$ cat src/rtl/sport_ram_arbiter.sv
// rtl/sport_ram_arbiter.sv - two-requester arbiter in front of a registered single-port RAM
//
// Purpose: accepts read/write requests from two requesters (r0, r1), runs one
// transaction at a time against SPort_RAM through ram_addr/ram_wenable/ram_din
// and ram_dout, and returns a one-cycle completion pulse to the owner.
// Transaction flow: IDLE -> ISSUE -> (CAPT, reads only) -> RESP -> IDLE.
// Latency from handshake edge to rsp_valid: write 2 cycles, read 3 cycles.
//
// Ports:
//   clk, rst                      clock, asynchronous active-high reset
//   rn_valid/rn_ready             request handshake (n = 0, 1)
//   rn_we/rn_addr/rn_wdata        request payload
//   rn_rsp_valid/rn_rsp_rdata     completion pulse and held read data
//   ram_addr/ram_wenable/ram_din  to SPort_RAM
//   ram_dout                      from SPort_RAM (registered, updates on non-write edges)
//
// Configuration:
//   SPORT_RAM_ARB_FIXED_PRIO_EN   defined: r0 always wins a tie (no pointer)
//                                 undefined: round-robin on the last-served requester
module sport_ram_arbiter #(
   parameter int AW = 3,
   parameter int DW = 32
) (
   input  logic          clk,
   input  logic          rst,
   input  logic          r0_valid,
   output logic          r0_ready,
   input  logic          r0_we,
   input  logic [AW-1:0] r0_addr,
   input  logic [DW-1:0] r0_wdata,
   output logic          r0_rsp_valid,
   output logic [DW-1:0] r0_rsp_rdata,
   input  logic          r1_valid,
   output logic          r1_ready,
   input  logic          r1_we,
   input  logic [AW-1:0] r1_addr,
   input  logic [DW-1:0] r1_wdata,
   output logic          r1_rsp_valid,
   output logic [DW-1:0] r1_rsp_rdata,
   output logic [AW-1:0] ram_addr,
   output logic          ram_wenable,
   output logic [DW-1:0] ram_din,
   input  logic [DW-1:0] ram_dout
);

   typedef enum logic [1:0] {IDLE, ISSUE, CAPT, RESP} state_t;

   state_t state, state_nxt;
   logic   owner;      // 0 = r0 owns the in-flight transaction, 1 = r1
   logic   grant1;     // arbitration winner in IDLE: 1 = r1, 0 = r0
   logic   hs;         // handshake with the winner this cycle

`ifdef SPORT_RAM_ARB_FIXED_PRIO_EN
   always_comb begin
      grant1 = r1_valid && !r0_valid;
   end
`else
   logic last;         // 1 = r1 was served last, so r0 wins the next tie

   always_comb begin
      grant1 = r1_valid && (!r0_valid || !last);
   end

   always_ff @(posedge clk or posedge rst) begin
      if (rst)
         last <= 1'b1;
      else if (hs)
         last <= grant1;
   end
`endif

   assign hs = (state == IDLE) && (r0_valid || r1_valid);

   // State register
   always_ff @(posedge clk or posedge rst) begin
      if (rst)
         state <= IDLE;
      else
         state <= state_nxt;
   end

   // Next-state logic
   always_comb begin
      state_nxt = state;
      case (state)
         IDLE:    if (hs) state_nxt = ISSUE;
         ISSUE:   state_nxt = ram_wenable ? RESP : CAPT;
         CAPT:    state_nxt = RESP;
         RESP:    state_nxt = IDLE;
         default: state_nxt = IDLE;
      endcase
   end

   // Output logic; gated by rst so nothing is offered or acknowledged in reset
   always_comb begin
      r0_ready     = !rst && (state == IDLE) && r0_valid && !grant1;
      r1_ready     = !rst && (state == IDLE) && grant1;
      r0_rsp_valid = !rst && (state == RESP) && !owner;
      r1_rsp_valid = !rst && (state == RESP) && owner;
   end

   // Datapath: request capture, RAM drive and read-data capture
   always_ff @(posedge clk or posedge rst) begin
      if (rst) begin
         owner        <= 1'b0;
         ram_addr     <= '0;
         ram_wenable  <= 1'b0;
         ram_din      <= '0;
         r0_rsp_rdata <= '0;
         r1_rsp_rdata <= '0;
      end else begin
         case (state)
            IDLE: begin
               if (hs) begin
                  owner       <= grant1;
                  ram_addr    <= grant1 ? r1_addr  : r0_addr;
                  ram_wenable <= grant1 ? r1_we    : r0_we;
                  ram_din     <= grant1 ? r1_wdata : r0_wdata;
               end
            end
            // The write strobe lives for the ISSUE cycle only; address stays
            // put so the RAM's registered read output remains valid in CAPT.
            ISSUE: ram_wenable <= 1'b0;
            CAPT: begin
               if (owner)
                  r1_rsp_rdata <= ram_dout;
               else
                  r0_rsp_rdata <= ram_dout;
            end
            default: ;
         endcase
      end
   end

endmodule

$ cat config.mk
export PLATFORM = ihp-sg13g2
export DESIGN_NAME = sport_ram_arbiter
export DESIGN_NICKNAME = d
export VERILOG_FILES = /design/src/rtl/sport_ram_arbiter.sv
export SDC_FILE = /design/constraint.sdc
export NUM_CORES = 1
export LEC_CHECK = 0
export BUFFER_PORTS_ARGS = -buffer_cell sg13g2_buf_2
export CAP_MARGIN = 40
export CORE_AREA = 25 25 181 184
export DETAILED_ROUTE_END_ITERATION = 7
export DIE_AREA = 0 0 206 209
export HOLD_SLACK_MARGIN = 0.08
export PLACE_DENSITY = 0.66
export SLEW_MARGIN = 20
export SYNTH_ARGS = -nofsm -noshare
export SYNTH_HDL_FRONTEND = slang
export SYNTH_SLANG_ARGS = --single-unit
$ cat constraint.sdc
create_clock -name clk -period 3.1 [get_ports clk]
set_clock_uncertainty 0.05 [all_clocks]
set_input_delay 0.465 -clock clk [delete_from_list [all_inputs] [get_ports clk]]
set_output_delay 0.465 -clock clk [all_outputs]
set_load 0.01 [all_outputs]
# After elaboration in Yosys (flattened, before gate mapping)
# Cells that the tools add are included.
op_classes:
  eq_ne: 4
  muxes: 8
  bitwise_logic: 1
  n_reduce_logical: 22
op_table:
  columns: ["operator", "n"]
  rows:
  - ["2-to-1 mux 32 bit", 1]
  - ["logical AND 1 bit", 9]
  - ["one-hot mux 2 bit (4 select lines)", 1]
  - ["AND reduction 2 bit", 4]
  - ["zero test 1 bit", 5]
  - ["equality test 2 bit, second input constant", 2]
  - ["2-to-1 mux 1 bit", 3]
  - ["2-to-1 mux 3 bit", 1]
  - ["equality test 2 x 1 -> 1 bit, second input constant", 1]
  - ["zero test 2 bit", 1]
  - ["logical OR 1 bit", 2]
  - ["2-to-1 mux 2 bit", 1]
  - ["!= test 2 bit, second input constant", 1]
  - ["one-hot mux 1 bit (2 select lines)", 1]
  - ["nonzero test 2 bit", 1]
  - ["inverter 1 bit", 1]
word_totals:
  ff_bits: 104
  out_inout_bits: 104
  elab_cells: 43

# Depth between registers and ports, before layout
# Gate-level depths: netlist (run 1).
logic_depth:
  ltp_word: 6
  mapped_depth: 6
  ltp_nobuf: 3

# Worst setup path before layout (run 1)
# Ideal clock, no wire load.
synth_timing:
  path_kind: "input-to-output"
  startpoint: "in r1_valid"
  endpoint: "out r1_ready"
  t_arrival_ns: 0.807
  required_time_ns: 2.585
  path_slack_ns: 1.778
  stages: 3
  n_path_buf: 1
  path_cell_list: "buf_1 -> nand3_1 -> nor2_1"
synth_between:
  elab_chain_len: 2
synth_lines:
  columns: ["element", "line_no", "rtl"]
  rows:
  - ["start, declared", "33", "input logic r1_valid,"]
  - ["logical AND 1 bit", "61", "grant1 = r1_valid && (!r0_valid || !last);"]
  - ["logical AND 1 bit", "97", "r1_ready = !rst && (state == IDLE) && grant1;"]
  - ["end, declared", "34", "output logic r1_ready,"]
# No other way between the ends.

# Worst setup path in the final report (run 1)
layout_timing:
  startpoint: "reg state[0]"
  endpoint: "out r0_ready"
layout_between:
  elab_chain_len: 4
layout_lines:
  columns: ["element", "line_no", "rtl"]
  rows:
  - ["start, declared", "48", "state_t state, state_nxt;"]
  - ["start signal, assigned", "79", "state <= state_nxt;"]
  - ["zero test 2 bit", "96", "r0_ready = !rst && (state == IDLE) && r0_valid && !grant1;"]
  - ["logical AND 1 bit (3 in a row)", "96", null]
  - ["end, declared", "27", "output logic r0_ready,"]
# No other way between the ends.

==> summary.md, run 1 <==
| Metric | Value |
|---|---|
| Status | finished with violations |
| Failing checks | max-fanout violations |
| Final wirelength | 22700 µm |
| Distinct cells, synth | 22 |
| Syn Nets | 486 |
| Postcts setup bufs | 0 |
| Data arrival time of the critical path | 1.34 ns |
| Clock root buffer master | buf_8 |
| CTS tree | built |
| # DRC | 0 |
| Cell Area, Synth | 0.00836 mm² |
| CTS max path bufs | 2 |
| Post-synth top area share | 61.0% |
| Final net count | 741 |
| Die Wd | 206 µm |
| Share of cells above drive strength 1 | 36.2% |
| I/O pin count | 212 |
| Worst-path maximum fanout | 8 |
| Cell Rows | 41 |
| Unrepaired setup endpoints after global routing | no |
| Design Power | 5.85 mW |
| Vias/cell | 6.18 |
| Iteration-0 DRC Markers | 281 |
| Main flop type after synthesis | dfrbpq_1 |
| Non-Filler Instances | 639 |
| Top cells by area, synth | dfrbpq_1 61%, mux2_1 14%, nand4_1 9.4% |
| Design area | 0.0111 mm² |
| Worst endpoint required time | 2.58 ns |
| Wire length on Metal3 | 10200 µm |
| Syn Inst Count | 378 |
| Area Growth Syn to Fin | 32.9% |
| Worst-path clk slew | 0.03 ns |
| Vias in the first global route | 4312 |
| Critical Path Source Type | register |
| Wire length per cell | 35.5 µm |
| #FFs+latches synth | 104 |
| HPWL after DPL | 18800 µm |
| Final Hold Vio Count | 0 |
| Leakage | 893 nW |
| IR drop worst, VDD | 4.85 mV |
| Max Fclk | 0.539 GHz |
| PwrDens | 527 mW/mm² |
| Tap Cells | 0 |
| Sequential area share after synthesis | 61.0% |
| Number of placed instances, taps included | 614 |
| Area of placed instances | 0.0103 mm² |
| H-tree depth | 4 |
| Largest net degree at the start of global routing | 17 |
| Skew-Pair Late Insertion Delay | 0.30 ns |
| Setup TNS | 0 ns |
| Finish-stage setup viols | 0 |
| Slowest CP cell | dfrbpq_1 |
| Kind of critical path | register to output port |
| Post-CTS Resized | 0 |
| Final Cycle Share | 59.9% |
| Crit path max-delay family | simple AND/OR/NAND/NOR gates |
| Final Wtd Congestion | 0.592 |
| Buf/Inv on CP | 2 |
| Cts hold-fix bufs | 0 |
| Slew Limit Fails | 0 |
| Fillers | 1392 |
| Synth Area per Inst | 22.1 µm² |
| IO Port Bufs | 211 |
| Worst R2R Setup Slack | 1.40 ns |
| CTS Buf Count | 17 |
| Ant. Diodes | 0 |
| Total die area | 0.0431 mm² |
| Initial Util | 34.7% |
| Hold Path Class | register to register |
| Crit end category | output port |
| Slew margin rel. | 80.8% |
| Post-route Metal2 wirelength | 11800 µm |
| Critical Path, Cell by Cell | nor2_2 > buf_1 > nand3_1 > nor2_1 > buf_2 |
| Initial antenna violation count | 0 |
| GR Util All Layers | 6.96% |
| Die Y | 209 µm |
| Metal4 wire length | 615 µm |
| Max-fanout violation count | 1 |
| Sink Count | 104 |
| Via count of the routed design | 3947 |
| Cell accounting for the most synthesized area | dfrbpq_1 |
| Core area | 0.0241 mm² |
| Final min period | 1.86 ns |
| Multi-input gate area in the final layout | 0.00281 mm² |
| First-pass GRT wire length | 33500 µm |
| Grt ovf | 0 |
| DR pass1 iterations | 4 |
| Largest stage delay, worst path | 0.25 ns |
| Yosys warnings | 1 |
| Reg area | 0.00509 mm² |
| Routed Antenna Nets | 0 |
| Max-cap violations | 0 |
| Tightest Pin Transition | 0.483 ns |
[cell families (layout without fill, tap and decap cells)]
| kind of cell | Yosys count | count (layout) | share of synthesized area (%) |
|---|---|---|---|
| AOI/OAI and AO/OA | 39 | 39 | 4.26 |
| xor gates and xnor gates | 1 | 1 | 0.174 |
| buffers and inverters | 44 | 305 | 5.43 |
| DFF | 104 | 104 | 61.0 |
| muxes | 64 | 64 | 13.9 |
| and+or+nand+nor | 126 | 126 | 15.3 |
[per-layer routing]
metal   global-route usage [%]  share of wire, %
Metal5                       0                 0
Metal4                   0.201               2.7
Metal2                    16.9                52
Metal3                    11.3                45
[synth_stat cells, types with 3 or more instances]
cell type  number
buf_1          19
buf_2           9
buf_4           8
buf_8           4
dfrbpq_1      104
inv_1           3
mux2_1         64
nand2_1         3
nand3_1        38
nand4_1        72
nor2_1          3
nor3_1          3
o21ai_1        38
[per-stage QoR]
stage               hold slack, ns  util (%)  setup slack (ns)
global route                 0.276      46.1              1.14
finish                       0.266      46.1              1.24
CTS                          0.269      46.1              1.22
global placement             0.258      42.8              1.43
detailed placement           0.259      42.8              1.35
floorplan                    0.262         -             0.589
[worst reg2reg max path, stage delays in order (launching register included)]
cell,delay [ns]
dfrbpq_1,0.25
nor2_2,0.17
buf_1,0.20
buf_1,0.16
buf_1,0.16
buf_1,0.16
buf_1,0.19
nand4_1,0.15
nand3_1,0.08
[layout by cell type (no fill, tap or decap), drive strengths merged, types with 2 or more instances in the layout]
cell	count
buf	293
dfrbpq	104
nand4	72
mux2	64
o21ai	38
nand3	38
inv	12
nor2	4
nor3	4
nand2	3
and2	2
[report_power, final]
group	internal, mW	switching (mW)	total (mW)
logic	0.848	0.844	1.69
clock network	0.780	0.390	1.17
registers	2.74	0.247	2.99
total	4.37	1.48	5.85
[final timing paths]
kind | startpoint | depth (start not counted) | end
max in group asynchronous | rst | 5 | ram_din[21]
max reg2reg | state[0] | 8 | ram_din[22]
min reg2reg | r1_rsp_rdata[10] | 1 | r1_rsp_rdata[10]
min in group asynchronous | rst | 2 | r1_rsp_rdata[2]
min | r1_rsp_rdata[10] | 1 | r1_rsp_rdata[10]
max | state[0] | 5 | r0_ready
[area by class of cell]
class / count / area share [%]
Clock inverter: 8 / 0.392
Timing Repair Buffer: 276 / 21.5
Inverter: 4 / 0.212
Sequential cell: 104 / 45.9
Multi-Input combinational cell: 230 / 25.3
Clock buffer: 17 / 6.75
[state kept, by name (all words and copies together) (netlist names)]
| name | count |
|---|---|
| last | 1 |
| owner | 1 |
| r0_rsp_rdata | 32 |
| r1_rsp_rdata | 32 |
| ram_addr | 3 |
| ram_din | 32 |
| ram_wenable | 1 |
| state | 2 |
No activity file was read; power rests on OpenSTA's default activity.
==> run 2: changes to the inputs <==
--- a/config.mk
+++ b/config.mk
@@ -11,7 +11,7 @@
 export DETAILED_ROUTE_END_ITERATION = 7
 export DIE_AREA = 0 0 206 209
 export HOLD_SLACK_MARGIN = 0.08
-export PLACE_DENSITY = 0.66
+export PLACE_DENSITY = 0.68
 export SLEW_MARGIN = 20
 export SYNTH_ARGS = -nofsm -noshare
 export SYNTH_HDL_FRONTEND = slang
==> constraint.sdc (replaced) <==
create_clock -name clk -period 1.55 [get_ports clk]
set_clock_uncertainty 0.05 [all_clocks]
set_input_delay 0.2325 -clock clk [delete_from_list [all_inputs] [get_ports clk]]
set_output_delay 0.2325 -clock clk [all_outputs]
set_load 0.01 [all_outputs]
==> run 2 against run 1 <==
The run still ends with max-fanout violations unresolved; die area did not move; sequential share of layout area fell by 4.1 points; core utilization rose by 4.5 points; design area rose by 9.8%; register-to-register slack got worse by 1.3 ns; clock-buffer cell count did not move; cell count rose by 11%; wire length rose by 5.5%; total power rose by 110%; critical path depth rose by 1; worst hold slack got worse by 0.18 ns; sequential power rose by 99%.
==> summary.md, run 2 (same netlist as run 1, synthesis figures left out) <==
| Metric | Value |
|---|---|
| CTS tree | built |
| Die Y | 209 µm |
| Status | finished with violations |
| H-tree depth | 4 |
| Largest stage delay, worst path | 0.39 ns |
| Routed Antenna Nets | 0 |
| CP Depth | 6 |
| Share of cells above drive strength 1 | 35.3% |
| Ant. Diodes | 0 |
| DP Worst Slack | 0.241 ns |
| Max-cap violations | 0 |
| Leading cell type in the layout, fill and taps excluded | buf_2 |
| Hold Crit Depth | 3 |
| Hold path endpoint | ram_din[22] |
| PwrDens | 989 mW/mm² |
| Post-route Metal2 wirelength | 12300 µm |
| Kind of critical path | register to register |
| Finish-stage setup viols | 0 |
| Slew Limit Fails | 0 |
| IO Port Bufs | 211 |
| Vias/cell | 6.09 |
| Leakage | 851 nW |
| Final Hold Vio Count | 0 |
| Grt ovf | 0 |
| Worst R2R Setup Slack | 0.09 ns |
| Failing checks | max-fanout violations |
| Critical R2R Launch | state[1] |
| Final Cycle Share | 94.2% |
| CTS max path bufs | 2 |
| Crit end category | register |
| IR drop worst, VDD | 19.1 mV |
| Worst-path maximum fanout | 8 |
| Setup TNS | 0 ns |
| Crit path max-delay family | buffers and inverters |
| Final Wtd Congestion | 0.600 |
| Biggest regs | r0_rsp_rdata (32), r1_rsp_rdata (32), ram_din (32) |
| Reg area | 0.00510 mm² |
| Area Growth Syn to Fin | 45.9% |
| # DRC | 0 |
| Reg2Reg Depth | 6 |
| Wire length per cell | 33.8 µm |
| GR Util All Layers | 7.25% |
| Largest net degree at the start of global routing | 17 |
| Die Wd | 206 µm |
| Worst-path clk slew | 0.03 ns |
| Tightest Pin Transition | 0.487 ns |
| Critical Path Source Type | register |
| Buf/Inv on CP | 3 |
| DR pass1 iterations | 4 |
| Data arrival time of the critical path | 1.58 ns |
| Total die area | 0.0431 mm² |
| HPWL after DPL | 18900 µm |
| Iteration-0 DRC Markers | 258 |
| Final Worst Setup Slack | 0.0906 ns |
| Sink Count | 104 |
| Max-fanout violation count | 1 |
| R2R Path End | ram_din[23] |
| HP Start | r1_wdata[22] |
| Slowest CP cell | dlygate4sd3_1 |
| Fillers | 1324 |
| Tap Cells | 0 |
| Max Fclk | 0.685 GHz |
| Via count of the routed design | 4309 |
| Clock root buffer master | buf_8 |
| Wire length on Metal3 | 10900 µm |
| Final min period | 1.46 ns |
| Final net count | 810 |
| Final wirelength | 23900 µm |
| I/O pin count | 212 |
| Slew margin rel. | 80.6% |
| Metal4 wire length | 694 µm |
| CTS Buf Count | 17 |
| Initial antenna violation count | 0 |
| Design Power | 12.1 mW |
| Core area | 0.0241 mm² |
| Critical Path, Cell by Cell | or2_1 > buf_1 > buf_2 > o21ai_1 > nand3_1 > dlygate4sd3_1 |
| Vias in the first global route | 4578 |
| First-pass GRT wire length | 35200 µm |
| Initial Util | 34.7% |
| Skew-Pair Late Insertion Delay | 0.29 ns |
| Hold Path Class | input pin to register |
| Multi-input gate area in the final layout | 0.00281 mm² |
| Worst endpoint required time | 1.68 ns |
| Unrepaired setup endpoints after global routing | yes |
| Most frequent cells in the layout | 222 x buf_2, 102 x dfrbpq_1, 72 x nand4_1 |
| Cell Rows | 41 |
==> run 2: repair_timing <==
item,4_1_cts,5_1_grt
hold buffers,50,4
endpoints found under the setup margin,0,6
hold endpoints to repair,57,4
resized for setup,0,5
setup buffers,0,3
==> run 2: worst min-delay path: cells and delay by family <==
kind	cells	cell delay (ns)
and+or+nand+nor	2	0.10
buffers and inverters	1	0.06
==> run 2: area by class of cell <==
type / instances / share of cell area [%]
sequential: 104 / 41.8
timing repair buffer: 345 / 28.5
multi-input combinational: 230 / 23.0
clock buffer: 17 / 6.15
clock inverter: 8 / 0.357
inverter: 4 / 0.208
==> run 2: routing by layer <==
layer	vias up	GRT usage [%]	share of wire, %
Metal2	2050	17.7	52
Metal3	106	11.6	45
Metal1	2153	-	-
Metal5	-	0	0
Metal4	0	0.301	2.9
==> run 2: power by group <==
part           switching [mW]  internal, mW  total, mW
registers               0.479          5.49       5.96
logic                    1.78          1.97       3.75
clock network           0.784          1.56       2.34
==> run 2: how the worst max path moves through the flow <==
stage	slack [ns]	startpoint	end
2_1_floorplan	0.15	rst	last
3_3_place_gp	0.25	state[1]	r0_rsp_rdata[19]
3_5_place_dp	0.24	state[1]	r0_rsp_rdata[19]
4_1_cts	0.04	state[1]	ram_din[23]
5_1_grt	-0.02	last	ram_din[12]
6_report	0.09	state[1]	ram_din[23]
==> run 2: per-stage QoR <==
stage	hold WS [ns]	util [%]	instances	instance area, µm²
floorplan	0.262	-	378	8360
global placement	0.258	43.5	626	10500
detailed placement	0.259	43.5	626	10500
CTS	0.0802	50.2	701	12100
global route	0.0825	50.6	708	12200
finish	0.0908	50.6	708	12200
==> run 3: changes to the inputs <==
--- a/config.mk
+++ b/config.mk
@@ -12,6 +12,7 @@
 export DIE_AREA = 0 0 206 209
 export HOLD_SLACK_MARGIN = 0.08
 export PLACE_DENSITY = 0.68
+export RECOVER_POWER = 100
 export SLEW_MARGIN = 20
 export SYNTH_ARGS = -nofsm -noshare
 export SYNTH_HDL_FRONTEND = slang
==> run 3 against run 2 <==
Via count unchanged; largest power group unchanged; wire length down 0.54%; the flow still finishes with violations (max-fanout violations); cell count unchanged; largest cell class unchanged; design area down 1.6%; core utilization down 0.82 points; critical path depth unchanged.
==> summary.md, run 3 (same netlist as run 1, synthesis figures left out) <==
| Metric | Value |
|---|---|
| Final min period | 1.46 ns |
| I/O pin count | 212 |
| Worst-path clk slew | 0.03 ns |
| Internal power | 8.76 mW |
| Largest stage delay, worst path | 0.39 ns |
| Leading cell type in the layout, fill and taps excluded | buf_1 |
| Routed Antenna Nets | 0 |
| DR pass1 iterations | 4 |
| Iteration-0 DRC Markers | 243 |
| Total die area | 0.0431 mm² |
| Psw | 3.01 mW |
| Clock power share | 19.9% |
| HPWL after DPL | 18900 µm |
| Kind of critical path | register to register |
| PwrDens | 981 mW/mm² |
| Slew margin rel. | 80.3% |
| GR Util All Layers | 7.25% |
| Final wirelength | 23800 µm |
| Hold Path Class | input pin to register |
| Worst R2R Setup Slack | 0.09 ns |
| Comb power frac | 29.5% |
| Non-Filler Instances | 708 |
| HP Start | r1_wdata[22] |
| Final net count | 810 |
| Slowest CP cell | dlygate4sd3_1 |
| Biggest regs | r0_rsp_rdata (32), r1_rsp_rdata (32), ram_din (32) |
| CTS Buf Count | 17 |
| Share of cells above drive strength 1 | 19.9% |
| Final Wtd Congestion | 0.600 |
| Critical Path, Cell by Cell | or2_1 > buf_1 > buf_2 > o21ai_1 > nand3_1 > dlygate4sd3_1 |
| Fillers | 1380 |
| Buf/Inv on CP | 3 |
| Skew-Pair Late Insertion Delay | 0.29 ns |
| Max-fanout violation count | 1 |
| Final Cycle Share | 94.4% |
| IR drop worst, VDD | 7.47 mV |
| Initial Util | 34.7% |
| Critical R2R Launch | state[0] |
| Core area | 0.0241 mm² |
| Tightest Pin Transition | 0.494 ns |
| Number of placed instances, taps included | 626 |
| Vias in the first global route | 4578 |
| Cell Rows | 41 |
| Status | finished with violations |
| Net Sw Frac | 25.5% |
| CTS max path bufs | 2 |
| Sink Count | 104 |
| Data arrival time of the critical path | 1.59 ns |
| R2R Path End | ram_din[23] |
| Finish-stage setup viols | 0 |
| Final Hold Vio Count | 0 |
| Clock root buffer master | buf_8 |
| IO Port Bufs | 211 |
| Design Power | 11.8 mW |
| Hold path endpoint | ram_din[22] |
| Critical Path Source Type | register |
| Slew Limit Fails | 0 |
| Ant. Diodes | 0 |
| CTS tree | built |
| Leakage | 850 nW |
| Area Growth Syn to Fin | 43.6% |
| Grt ovf | 0 |
| Unrepaired setup endpoints after global routing | yes |
| Worst-path maximum fanout | 8 |
| Max-cap violations | 0 |
| Via count of the routed design | 4309 |
| Seq pwr share | 50.5% |
| Vias/cell | 6.09 |
| Largest net degree at the start of global routing | 17 |
| First-pass GRT wire length | 35200 µm |
| Die Y | 209 µm |
| Tap Cells | 0 |
| Worst endpoint required time | 1.68 ns |
| Wire length per cell | 33.6 µm |
| Max Fclk | 0.683 GHz |
| Reg2Reg Depth | 6 |
| Initial antenna violation count | 0 |
| Die Wd | 206 µm |
| # DRC | 0 |
| Failing checks | max-fanout violations |
| Crit path max-delay family | buffers and inverters |
| Crit end category | register |
| Most frequent cells in the layout | 172 x buf_1, 114 x buf_2, 102 x dfrbpq_1 |
| Hold Crit Depth | 3 |
| H-tree depth | 4 |
[run 3: how the worst max path moves through the flow]
stage,start,endpoint,slack [ns],depth (start not counted)
detailed placement,state[1],r0_rsp_rdata[19],0.24,4
floorplan,rst,last,0.15,1
finish,state[0],ram_din[23],0.09,6
global route,last,ram_din[12],-0.02,6
CTS,state[1],ram_din[23],0.04,6
global placement,state[1],r0_rsp_rdata[19],0.25,4
[run 3: what timing repair did]
action                                  4_1_cts  5_1_grt
endpoints found under the hold margin        57        4
setup buffers                                 0        3
resized for setup                             0        5
endpoints found under the setup margin        0        6
hold buffers                                 50        4
[run 3: area by class of cell]
cell class                      instances  area [µm²]  share of cell area, %
Inverter                                4        23.6                  0.197
Sequential cell                       104        5100                   42.5
Multi-Input combinational cell        230        2810                   23.4
Clock buffer                           17         749                   6.25
Timing Repair Buffer                  345        3270                   27.3
Clock inverter                          8        43.5                  0.363
[run 3: metal layers]
| metal | GRT usage [%] | routed length, µm |
|---|---|---|
| Metal2 | 17.7 | 12300 |
| Metal4 | 0.301 | 676 |
| Metal5 | 0 | 0 |
| Metal3 | 11.6 | 10800 |
[run 3: stage by stage]
stage	TNS, ns	utilization [%]	hold WS (ns)	worst slack [ns]	cell area, µm²
global placement	0	43.5	0.258	0.252	10500
floorplan	0	-	0.262	0.150	8360
global route	-0.0158	49.8	0.0825	-0.0158	12000
finish	0	49.8	0.0910	0.0865	12000
CTS	0	50.2	0.0802	0.0353	12100
detailed placement	0	43.5	0.259	0.241	10500
[run 3: worst min-delay path, cell delays in order]
cell and delay [ns]:
buf_2 0.06, nand4_1 0.03, nand3_1 0.07
[run 3: power by group through the flow]
stage               sequential [mW]  clock, mW  combinational (mW)
finish                         5.95       2.35                3.48
global route                   6.05       2.48                3.82
CTS                            5.97       2.39                3.73
detailed placement             5.99          0                3.52
global placement               5.94          0                3.47
floorplan                      6.14          0                1.73
